**config.mk**
```make
export PLATFORM = ihp-sg13g2
export DESIGN_NAME = port_arbiter
export DESIGN_NICKNAME = d
export VERILOG_FILES = /design/src/rtl/port_arbiter.sv
export SDC_FILE = /design/constraint.sdc
export NUM_CORES = 1
export LEC_CHECK = 0
export ABC_AREA = 1
export BUFFER_PORTS_ARGS = -buffer_cell sg13g2_buf_2
export CAP_MARGIN = 20
export CORE_MARGIN = 25
export CORE_UTILIZATION = 30
export CTS_CLUSTER_DIAMETER = 200
export DETAILED_ROUTE_END_ITERATION = 8
export REMOVE_ABC_BUFFERS = 1
export SYNTH_ARGS = -nofsm -noshare
export SYNTH_HDL_FRONTEND = slang
export SYNTH_SLANG_ARGS = --single-unit
export TNS_END_PERCENT = 50
```
**constraint.sdc**
```tcl
create_clock -name clk -period 1.24 [get_ports clk]
set_input_delay 0.186 -clock clk [delete_from_list [all_inputs] [get_ports clk]]
set_output_delay 0.186 -clock clk [all_outputs]
set_load 0.05 [all_outputs]
```
**src/rtl/port_arbiter.sv**
```systemverilog
// port_arbiter: two-master (CPU / host) arbiter and sequencer for the 16-bit port I/O bus.
// Optional macro PORT_ARB_TIMEOUT_EN aborts a BUS transfer after TIMEOUT_CYCLES cycles without portready.
module port_arbiter #(
    parameter int WORD_SIZE = 16
`ifdef PORT_ARB_TIMEOUT_EN
    ,
    parameter int TIMEOUT_CYCLES = 255
`endif
) (
    input  logic                 clk,
    input  logic                 do_reset_n,
    input  logic [WORD_SIZE-1:0] cpu_addr,
    input  logic [WORD_SIZE-1:0] cpu_val,
    input  logic                 cpu_get,
    input  logic                 cpu_set,
    output logic [WORD_SIZE-1:0] cpu_rdata,
    output logic                 cpu_done,
    output logic                 cpu_err,
    input  logic [WORD_SIZE-1:0] host_addr,
    input  logic [WORD_SIZE-1:0] host_val,
    input  logic                 host_get,
    input  logic                 host_set,
    output logic [WORD_SIZE-1:0] host_rdata,
    output logic                 host_done,
    output logic                 host_err,
    output logic [WORD_SIZE-1:0] portaddr,
    output logic [WORD_SIZE-1:0] portval,
    output logic                 portget,
    output logic                 portset,
    input  logic [WORD_SIZE-1:0] portout,
    input  logic                 portready,
    output logic                 grant,
    output logic                 busy
);

    typedef enum logic [1:0] {
        IDLE,
        BUS,
        RESP
    } state_t;

    state_t               r_state;
    logic                 r_lastGrant;
    logic                 r_grant;
    logic [WORD_SIZE-1:0] r_portaddr;
    logic [WORD_SIZE-1:0] r_portval;
    logic                 r_portget;
    logic                 r_portset;
    logic [WORD_SIZE-1:0] r_cpuRdata;
    logic [WORD_SIZE-1:0] r_hostRdata;
    logic                 r_cpuDone;
    logic                 r_hostDone;

`ifdef PORT_ARB_TIMEOUT_EN
    localparam logic [7:0] TIMEOUT_LIMIT = 8'(TIMEOUT_CYCLES);
    logic [7:0]           r_timer;
    logic                 r_cpuErr;
    logic                 r_hostErr;
`endif

    logic                 w_cpuReq;
    logic                 w_hostReq;
    logic                 w_pickHost;
    logic                 w_pickSet;
    logic [WORD_SIZE-1:0] w_pickAddr;
    logic [WORD_SIZE-1:0] w_pickVal;

    // On a tie the master that did not win last time gets the bus.
    assign w_cpuReq   = cpu_get | cpu_set;
    assign w_hostReq  = host_get | host_set;
    assign w_pickHost = w_hostReq & (~w_cpuReq | ~r_lastGrant);
    assign w_pickSet  = w_pickHost ? host_set  : cpu_set;
    assign w_pickAddr = w_pickHost ? host_addr : cpu_addr;
    assign w_pickVal  = w_pickHost ? host_val  : cpu_val;

    always_ff @(posedge clk or negedge do_reset_n) begin
        if (!do_reset_n) begin
            r_state     <= IDLE;
            r_lastGrant <= 1'b1;
            r_grant     <= 1'b0;
            r_portaddr  <= '0;
            r_portval   <= '0;
            r_portget   <= 1'b0;
            r_portset   <= 1'b0;
            r_cpuRdata  <= '0;
            r_hostRdata <= '0;
            r_cpuDone   <= 1'b0;
            r_hostDone  <= 1'b0;
`ifdef PORT_ARB_TIMEOUT_EN
            r_timer     <= 8'd0;
            r_cpuErr    <= 1'b0;
            r_hostErr   <= 1'b0;
`endif
        end else begin
            case (r_state)
                IDLE: begin
                    if (w_cpuReq || w_hostReq) begin
                        r_state     <= BUS;
                        r_grant     <= w_pickHost;
                        r_lastGrant <= w_pickHost;
                        r_portaddr  <= w_pickAddr;
                        r_portval   <= w_pickVal;
                        r_portset   <= w_pickSet;
                        r_portget   <= ~w_pickSet;
`ifdef PORT_ARB_TIMEOUT_EN
                        r_timer     <= 8'd0;
`endif
                    end
                end
                BUS: begin
                    if (portready) begin
                        r_state   <= RESP;
                        r_portget <= 1'b0;
                        r_portset <= 1'b0;
                        if (r_grant) begin
                            r_hostDone <= 1'b1;
                            if (r_portget) begin
                                r_hostRdata <= portout;
                            end
                        end else begin
                            r_cpuDone <= 1'b1;
                            if (r_portget) begin
                                r_cpuRdata <= portout;
                            end
                        end
                    end
`ifdef PORT_ARB_TIMEOUT_EN
                    else if (r_timer == TIMEOUT_LIMIT) begin
                        r_state   <= RESP;
                        r_portget <= 1'b0;
                        r_portset <= 1'b0;
                        if (r_grant) begin
                            r_hostRdata <= '1;
                            r_hostDone  <= 1'b1;
                            r_hostErr   <= 1'b1;
                        end else begin
                            r_cpuRdata <= '1;
                            r_cpuDone  <= 1'b1;
                            r_cpuErr   <= 1'b1;
                        end
                    end else begin
                        r_timer <= r_timer + 8'd1;
                    end
`endif
                end
                RESP: begin
                    r_state    <= IDLE;
                    r_cpuDone  <= 1'b0;
                    r_hostDone <= 1'b0;
`ifdef PORT_ARB_TIMEOUT_EN
                    r_cpuErr   <= 1'b0;
                    r_hostErr  <= 1'b0;
`endif
                end
                default: begin
                    r_state <= IDLE;
                end
            endcase
        end
    end

    assign portaddr   = r_portaddr;
    assign portval    = r_portval;
    assign portget    = r_portget;
    assign portset    = r_portset;
    assign grant      = r_grant;
    assign busy       = (r_state != IDLE);
    assign cpu_rdata  = r_cpuRdata;
    assign host_rdata = r_hostRdata;
    assign cpu_done   = r_cpuDone;
    assign host_done  = r_hostDone;

`ifdef PORT_ARB_TIMEOUT_EN
    assign cpu_err    = r_cpuErr;
    assign host_err   = r_hostErr;
`else
    assign cpu_err    = 1'b0;
    assign host_err   = 1'b0;
`endif

endmodule

```
==> results of run 1 <==
-- where the power goes --
group	total [uW]	internal, uW	switching [uW]
Combinational	4740	1520	3220
Sequential	5060	4710	355
Clock	2740	1950	798
Total	12500	8170	4370
-- state kept, by name, indices dropped and copies added (netlist names) --
signal       cells
portval         16
cpu_done         1
portaddr        16
portset          1
grant            1
host_done        1
r_lastGrant      1
host_rdata      16
cpu_rdata       16
r_state          2
portget          1
-- cell usage in the layout (no fill, tap or decap), types with 2 or more instances in the layout --
cell type / netlist / layout
buf_4: 6 / 4
inv_2: 3 / 3
nand2_1: 76 / 76
nor2_2: 3 / 3
dfrbpq_1: 72 / 72
nor2_1: 2 / 2
buf_1: 2 / 25
a21oi_2: 29 / 29
inv_1: 24 / 32
nor2b_1: 32 / 32
buf_2: 8 / 165
o21ai_1: 38 / 38
buf_8: 3 / 3
nand2_2: 32 / 32
buf_16: 0 / 17
tielo: 1 / 2
a21oi_1: 5 / 5
nand3_1: 3 / 3
-- layout make-up --
cell class,instances,area (um2),area share [%]
Inverter,28,163.3,1.937
Clock inverter,8,43.55,0.5165
Clock buffer,17,749.3,8.887
Multi-Input combinational cell,222,2105,24.96
Timing Repair Buffer,197,1829,21.69
Tie cell,2,14.52,0.1722
Sequential cell,72,3527,41.83
-- routing by layer --
layer | share of wire, % | track usage (%) | up-vias | wire length [um]
Metal1 | - | - | 1531 | -
Metal5 | 0 | 0 | - | 0
Metal3 | 48 | 9.717 | 20 | 7281
Metal2 | 51 | 13.23 | 1285 | 7862
Metal4 | 0.83 | 0 | 0 | 127
-- worst max-delay path: stages, from the launching register on --
cell	delay, ns
dfrbpq_1	0.21
inv_1	0.05
nor2_2	0.06
nand2_2	0.10
inv_2	0.05
nand3_1	0.09
buf_4	0.12
buf_1	0.14
o21ai_1	0.11
-- per-stage QoR --
step	TNS (ns)	cells	utilization (%)	setup WS [ns]	total power [uW]
after floorplan	-17.94	324	-	-0.4048	8192
after global placement	0	521	38.70	0.1008	9827
after detailed placement	0	521	38.70	0.1137	9896
after CTS	0	546	42.72	0.1434	12700
after global routing	0	546	42.72	0.03612	13170
final	0	546	42.72	0.1546	12550
-- worst max path at each step --
stage / start / cells after the start / slack, ns / end
after floorplan: r_state[0] / 5 / -0.40 / portaddr[11]
after global placement: cpu_set / 8 / 0.10 / portval[12]
after detailed placement: cpu_set / 8 / 0.11 / portval[1]
after CTS: r_state[0] / 8 / 0.14 / host_rdata[7]
after global routing: r_state[0] / 8 / 0.04 / host_rdata[7]
final: r_state[0] / 8 / 0.15 / host_rdata[7]
-- logic make-up (layout without fill, tap and decap cells) --
group / after synthesis / count (layout) / share of synthesized area (%)
flops: 72 / 72 / 58.33
compound gates: 73 / 73 / 13.62
buf+inv: 47 / 250 / 6.751
simple gates: 149 / 149 / 21.18
other cells: 1 / 2 / 0.1200
==> summary.md, run 1 <==
| Metric | Value |
|---|---|
| Core area | `19740 um2` |
| Chip height | `192.0 um` |
| Synthesized flop and latch total | `72` |
| Reg-to-reg slack, setup | `0.15 ns` |
| Hold-fix buffers, CTS | `0` |
| IO Count | `159` |
| Resize count post-CTS | `0` |
| Post-route cell area | `8432 um2` |
| Slew Viols, Final | `0` |
| Synth Warn # | `1` |
| 1st-iter DRT viols | `114` |
| Detailed-route vias per instance | `5.194` |
| Pleak | `0.7678 uW` |
| Worst hold endpoint | `r_state[0]` |
| Port Buffer Count | `156` |
| Antenna viol nets, final | `0` |
| Max-fanout violation count | `1` |
| Fmax | `921.3 MHz` |
| Postcts setup bufs | `0` |
| Worst setup SP type | `flop` |
| Syn Inst Count | `342` |
| Row count | `37` |
| Final hold viol count | `0` |
| Grt ovf | `0` |
| Clock Tree Buf Depth | `2` |
| Initial core utilization | `30.64%` |
| Total wire length | `15270 um` |
| Ant diodes | `0` |
| First-pass GRT wire length | `22640 um` |
| Dpl cell area | `7639 um2` |
| Hold Path Class | `input pin to flop` |
| CTS tree | `done` |
| Power Density | `1488 nW/um2` |
| Pre-antenna DRT Iters | `4` |
| Failing checks | `max-fanout violations` |
| Hpwl dp | `12690 um` |
| Total of max-cap violations | `0` |
| CTS Buf Count | `17` |
| Clock Tree Root | `buf_8` |
| Routability cong. | `0.5692` |
| Syn avg cell area | `17.68 um2` |
| Final worst path period share | `87.53%` |
| Register area share after synthesis | `58.33%` |
| Worst-path fanout max | `8` |
| Top cells by area, synth | `dfrbpq_1 58%, nand2_1 9.1%, a21oi_2 7.0%, nand2_2 5.8%, o21ai_1 5.7%` |
| H-Tree Level Count | `4` |
| Routed wire per std cell | `27.97 um` |
| Worst slew pin tran | `0.2494 ns` |
| Worst r2r src | `r_state[0]` |
| Clock slew seen by the registers of the worst setup and hold paths | `0.03 ns` |
| Worst Path Class, Setup | `flop to flop` |
| Drt drc | `0` |
| Rel. slew slack | `90.05%` |
| Initial antenna violation count | `0` |
| R2R Path End | `host_rdata[7]` |
| Synth top area share | `58.33%` |
| Vias in the first global route | `3165` |
| Largest net degree at the start of global routing | `17` |
| Die width | `192.0 um` |
| Layout cell share with drive strength beyond 1 | `47.25%` |
| Fillers | `1229` |
| Unrepaired setup endpoints after global routing | `no` |
| Cell variety after synth | `20` |
| R2r worst-path depth | `8` |
| Area grow syn2layout | `39.42%` |
| Routed via count | `2836` |
| Prevailing post-synth register cell | `dfrbpq_1` |
| Tapcells | `0` |
| Crit path arrival time | `1.24 ns` |
| Setup violators final | `0` |
| GRT Util Overall | `5.650%` |
| Count leader, synth | `nand2_1` |
| Number of clock sinks | `72` |
| Hold slack final | `0.05282 ns` |
| Die area | `36860 um2` |
| Clock skew | `0.002755 ns` |
| Status | `finished with violations` |
| Nets | `627` |
| Largest area contributor in the netlist | `dfrbpq_1` |
| Critical hold path startpoint | `portready` |
| Critical Path RT | `1.39 ns` |
| Min cycle time layout | `1.085 ns` |
| CP endpoint kind | `flop` |
| Worst skew pair latency | `0.29 ns` |
| Synth top cells by count | `76 x nand2_1, 72 x dfrbpq_1, 38 x o21ai_1` |
| Synthesized cell area | `6047 um2` |
| Maximum vdd drop | `17.58 mV` |
| Worst Hold Path Cells | `2` |
Power figures use the tool's default switching activity.
==> inputs of run 2 (changes only) <==
--- a/config.mk
+++ b/config.mk
@@ -8,10 +8,12 @@
 export ABC_AREA = 1
 export BUFFER_PORTS_ARGS = -buffer_cell sg13g2_buf_2
 export CAP_MARGIN = 20
+export CORE_ASPECT_RATIO = 0.9
 export CORE_MARGIN = 25
 export CORE_UTILIZATION = 30
 export CTS_CLUSTER_DIAMETER = 200
 export DETAILED_ROUTE_END_ITERATION = 8
+export GPL_TIMING_DRIVEN = 0
 export REMOVE_ABC_BUFFERS = 1
 export SYNTH_ARGS = -nofsm -noshare
 export SYNTH_HDL_FRONTEND = slang
==> summary.md, run 2 (synthesis gave the netlist of run 1 again) <==
| Metric | Value |
|---|---|
| Area grow syn2layout | `39.42%` |
| Unrepaired setup endpoints after global routing | `no` |
| Clock Tree Root | `buf_8` |
| Slew Viols, Final | `0` |
| Layout cell share with drive strength beyond 1 | `47.99%` |
| Chip height | `184.7 um` |
| H-Tree Level Count | `4` |
| IO Count | `159` |
| Hold Path Class | `input pin to flop` |
| Hpwl dp | `13590 um` |
| Dpl cell area | `7515 um2` |
| GRT Util Overall | `5.964%` |
| Min cycle time layout | `1.140 ns` |
| Final worst path period share | `91.92%` |
| Drt drc | `0` |
| Routed via count | `2819` |
| Worst setup SP type | `flop` |
| Row count | `35` |
| Initial core utilization | `30.72%` |
| Largest net degree at the start of global routing | `17` |
| Area occupied by multi-input gates | `2105 um2` |
| R2r worst-path depth | `10` |
| Final core utilization | `42.83%` |
| Total wire length | `16460 um` |
| Clock skew | `0.006496 ns` |
| Port Buffer Count | `156` |
| Reg area | `3529 um2` |
| First-pass GRT wire length | `23610 um` |
| Core area | `19690 um2` |
| Post-route cell area | `8432 um2` |
| Routed wire per std cell | `30.03 um` |
| CP endpoint kind | `flop` |
| Initial antenna violation count | `0` |
| Rel. slew slack | `89.93%` |
| 1st-iter DRT viols | `129` |
| Commonest non-fill, non-tap cell in the layout | `buf_2` |
| Hold-fix buffers, CTS | `0` |
| Ant diodes | `0` |
| Worst Path Class, Setup | `flop to flop` |
| Worst-path fanout max | `8` |
| Critical Path RT | `1.42 ns` |
| Die width | `199.7 um` |
| Worst skew pair latency | `0.29 ns` |
| Vias in the first global route | `3111` |
| Worst Hold Path Cells | `2` |
| Most frequent cells in the layout | `170 x buf_2, 76 x nand2_1, 71 x dfrbpq_1` |
| Fmax | `877.3 MHz` |
| Antenna viol nets, final | `0` |
| Clock Tree Buf Depth | `2` |
| CTS tree | `done` |
| Setup violators final | `0` |
| Status | `finished with violations` |
| Number of clock sinks | `72` |
| Die area | `36880 um2` |
| Failing checks | `max-fanout violations` |
| Clock slew seen by the registers of the worst setup and hold paths | `0.03 ns` |
| Crit path arrival time | `1.32 ns` |
| Nets | `629` |
| Worst slew pin tran | `0.2526 ns` |
| Pre-antenna DRT Iters | `4` |
| Fillers | `1237` |
| Max-fanout violation count | `1` |
| Final hold viol count | `0` |
| Power Density | `1504 nW/um2` |
| Detailed-route vias per instance | `5.144` |
| Tapcells | `0` |
| Pleak | `0.7624 uW` |
| Total of max-cap violations | `0` |
| Grt ovf | `0` |
| CTS Buf Count | `17` |
| Maximum vdd drop | `19.42 mV` |
| Routability cong. | `0.5544` |
run 2: final cells by class:
| class | count | area share [%] |
|---|---|---|
| Clock buffer | 17 | 8.887 |
| Timing Repair Buffer | 199 | 21.63 |
| Sequential cell | 72 | 41.85 |
| Tie cell | 2 | 0.1722 |
| Multi-Input combinational cell | 222 | 24.96 |
| Inverter | 28 | 1.980 |
| Clock inverter | 8 | 0.5165 |
run 2: worst max-delay path: stages, from the launching register on:
cell	delay, ns
dfrbpq_1	0.20
nor2_2	0.08
nand2_2	0.11
inv_4	0.07
buf_8	0.09
nand2_2	0.07
inv_4	0.06
buf_4	0.11
buf_4	0.11
nand2_1	0.08
nand2_2	0.04
run 2: per-layer routing:
| layer | vias to the layer above | part of all wire [%] | routed length, um | track usage (%) |
|---|---|---|---|---|
| Metal5 | - | 0 | 0 | 0 |
| Metal4 | 0 | 0.50 | 82 | 0 |
| Metal3 | 13 | 41 | 6700 | 9.008 |
| Metal2 | 1261 | 59 | 9674 | 15.57 |
| Metal1 | 1545 | - | - | - |
run 2: stage by stage:
| step | power [uW] | setup TNS (ns) | worst slack [ns] | std cells | hold WS, ns |
|---|---|---|---|---|---|
| 2_1_floorplan | 8192 | -17.94 | -0.4048 | 324 | 0.2668 |
| 3_3_place_gp | 9577 | -51.73 | -0.7898 | 480 | 0.2778 |
| 3_5_place_dp | 9830 | -15.31 | -0.6347 | 520 | 0.2805 |
| 4_1_cts | 12720 | 0 | 0.005900 | 543 | 0.04136 |
| 5_1_grt | 13260 | 0 | 0.003258 | 548 | 0.04321 |
| 6_report | 12680 | 0 | 0.1002 | 548 | 0.06569 |
run 2: power breakdown:
part	switching (uW)	internal (uW)
registers	343	4710
logic	3310	1550
clock network	828	1950
run 2: path summary, 6_finish.rpt:
check | from | endpoint | slack [ns]
setup / recovery | r_state[1] | portval[7] | 0.10
hold / removal | portready | r_state[0] | 0.07
setup reg to reg | r_state[1] | portval[7] | 0.10
hold reg to reg | host_rdata[2] | host_rdata[2] | 0.29
max in group asynchronous | do_reset_n | portaddr[6] | 0.36
min in group asynchronous | do_reset_n | portval[12] | 0.28
run 2: timing repair:
item / CTS / global route
pin swaps: 1 / 1
setup endpoints to repair: 50 / 55
setup buffers: 0 / 5
gates resized for setup: 20 / 9
==> inputs of run 3 (changes only) <==
--- a/config.mk
+++ b/config.mk
@@ -8,12 +8,13 @@
 export ABC_AREA = 1
 export BUFFER_PORTS_ARGS = -buffer_cell sg13g2_buf_2
 export CAP_MARGIN = 20
-export CORE_ASPECT_RATIO = 0.9
+export CORE_ASPECT_RATIO = 1.4
 export CORE_MARGIN = 25
 export CORE_UTILIZATION = 30
 export CTS_CLUSTER_DIAMETER = 200
 export DETAILED_ROUTE_END_ITERATION = 8
 export GPL_TIMING_DRIVEN = 0
+export PLACE_DENSITY = 0.66
 export REMOVE_ABC_BUFFERS = 1
 export SYNTH_ARGS = -nofsm -noshare
 export SYNTH_HDL_FRONTEND = slang
==> summary.md, run 3 (synthesis gave the netlist of run 1 again) <==
| Metric | Value |
|---|---|
| Status | `finished with violations` |
| Failing checks | `max-fanout violations` |
| Reg area | `3529 um2` |
| Critical path, cell by cell | `inv_1, nor2_2, nand2_2, inv_2, nand3_1, buf_4, buf_2, buf_2, o21ai_1` |
| Area occupied by multi-input gates | `2105 um2` |
| Row count | `44` |
| Initial core utilization | `30.42%` |
| CP endpoint kind | `flop` |
| Fmax | `857.7 MHz` |
| Worst-path fanout max | `8` |
| Final hold viol count | `0` |
| Pre-antenna DRT Iters | `4` |
| CP max stage cell | `dfrbpq_1` |
| Worst skew pair latency | `0.29 ns` |
| Detailed-route vias per instance | `5.257` |
| Final worst path period share | `94.03%` |
| Delay-heaviest family, CP | `buffers and inverters` |
| Placed insts | `521` |
| CTS tree | `done` |
| Post-route insts no fill | `548` |
| Hold slack final | `0.04853 ns` |
| Critical hold path startpoint | `portready` |
| First-pass GRT wire length | `24030 um` |
| Crit path top cell by count | `buf_2` |
| Bufs and invs on worst path | `5` |
| Die area | `37060 um2` |
| Worst slew pin tran | `0.2418 ns` |
| Metal2 Usage GRT | `14.09%` |
| Total of max-cap violations | `0` |
| Min cycle time layout | `1.166 ns` |
| Worst Path Class, Setup | `flop to flop` |
| Clock slew seen by the registers of the worst setup and hold paths | `0.03 ns` |
| Critical Path RT | `1.41 ns` |
| Initial antenna violation count | `0` |
| Metal3 WL | `7802 um` |
| Metal4 Wirelength | `153 um` |
| Core area | `19880 um2` |
| Ant diodes | `0` |
| Vias in the first global route | `3178` |
| Drt drc | `0` |
| Area grow syn2layout | `39.51%` |
| H-Tree Level Count | `4` |
| GRT Util Overall | `6.036%` |
| Rel. slew slack | `90.36%` |
| Layout cell share with drive strength beyond 1 | `47.45%` |
| Critical path's largest stage delay | `0.22 ns` |
| Clock Tree Buf Depth | `2` |
| Clock Tree Root | `buf_8` |
| IO Count | `159` |
| Tapcells | `0` |
| Total wire length | `16310 um` |
| Largest net degree at the start of global routing | `17` |
| Number of clock sinks | `72` |
| Power Density | `1502 nW/um2` |
| Most frequent cells in the layout | `165 x buf_2, 76 x nand2_1, 71 x dfrbpq_1` |
| Routability cong. | `0.5844` |
| Wire length on Metal2 | `8356 um` |
| Metal4 Use GR | `0%` |
| Hpwl dp | `13430 um` |
| Pleak | `0.7765 uW` |
| Clock skew | `0.007110 ns` |
| CP Launch Point | `r_state[0]` |
| Slew Viols, Final | `0` |
| Maximum vdd drop | `11.66 mV` |
| Most Crowded Layer GR | `Metal2` |
| Fillers | `1234` |
| Grt ovf | `0` |
| Routed wire per std cell | `29.76 um` |
| Commonest non-fill, non-tap cell in the layout | `buf_2` |
| Crit path arrival time | `1.33 ns` |
| CTS Buf Count | `17` |
| Antenna viol nets, final | `0` |
| Max-fanout violation count | `1` |
| Setup violators final | `0` |
| Nets | `629` |
| Port Buffer Count | `156` |
| Hold Path Class | `input pin to flop` |
| Worst setup SP type | `flop` |
| Chip height | `218.0 um` |
| Metal3 Use GR | `10.39%` |
| 1st-iter DRT viols | `101` |
| Routed via count | `2881` |
| Worst r2r src | `r_state[0]` |
| Die width | `170.0 um` |
[run 3: cell count changes in the layout (fill, tap and decap cells not counted)]
cell | previous run | this run
buf_2 | 170 | 165
buf_4 | 3 | 5
buf_1 | 23 | 26
[run 3: stage by stage]
step / util [%] / instance area [um2] / setup slack (ns) / total power [uW] / setup TNS, ns
global route: 42.44 / 8437 / -0.001444 / 13280 / -0.002533
finish: 42.44 / 8437 / 0.07408 / 12670 / 0
detailed placement: 37.84 / 7523 / -0.6618 / 9859 / -17.68
floorplan: - / 5810 / -0.4048 / 8192 / -17.94
CTS: 42.18 / 8384 / 0.02049 / 12760 / 0
global placement: 36.35 / 7225 / -0.7804 / 9565 / -49.54
[run 3: worst reg2reg max path, stage by stage (launching register included)]
cell and delay, ns:
dfrbpq_1 0.22, inv_1 0.06, nor2_2 0.07, nand2_2 0.10
inv_2 0.05, nand3_1 0.08, buf_4 0.12, buf_2 0.12
buf_2 0.13, o21ai_1 0.10
[run 3: what timing repair did]
action	CTS	global route
pin swaps	0	2
hold buffers	0	0
setup buffers	1	3
setup endpoints to repair	42	44
resized for setup	21	8
[run 3: path summary, 6_finish.rpt]
kind | end | slack [ns] | cells past startpoint
max | host_rdata[11] | 0.07 | 9
min | r_state[0] | 0.05 | 2
max reg2reg | host_rdata[11] | 0.07 | 9
min reg2reg | host_rdata[15] | 0.29 | 2
max in group asynchronous | cpu_rdata[13] | 0.41 | 4
min in group asynchronous | portval[15] | 0.25 | 2
[run 3: report_power, final]
part           internal, uW  switching [uW]
logic                  1540            3300
registers              4710             355
clock network          1950             813
total                  8200            4470
[run 3: cell type report]
type,count,share of cell area (%)
multi-input combinational,222,24.95
sequential,72,41.83
timing repair buffer,199,21.68
inverter,28,1.978
clock inverter,8,0.5161
tie,2,0.1720
clock buffer,17,8.882
[run 3: layer usage]
metal | part of all wire (%) | up-vias
Metal1 | - | 1542
Metal2 | 51 | 1306
Metal3 | 48 | 33
Metal4 | 0.94 | 0
Metal5 | 0 | -
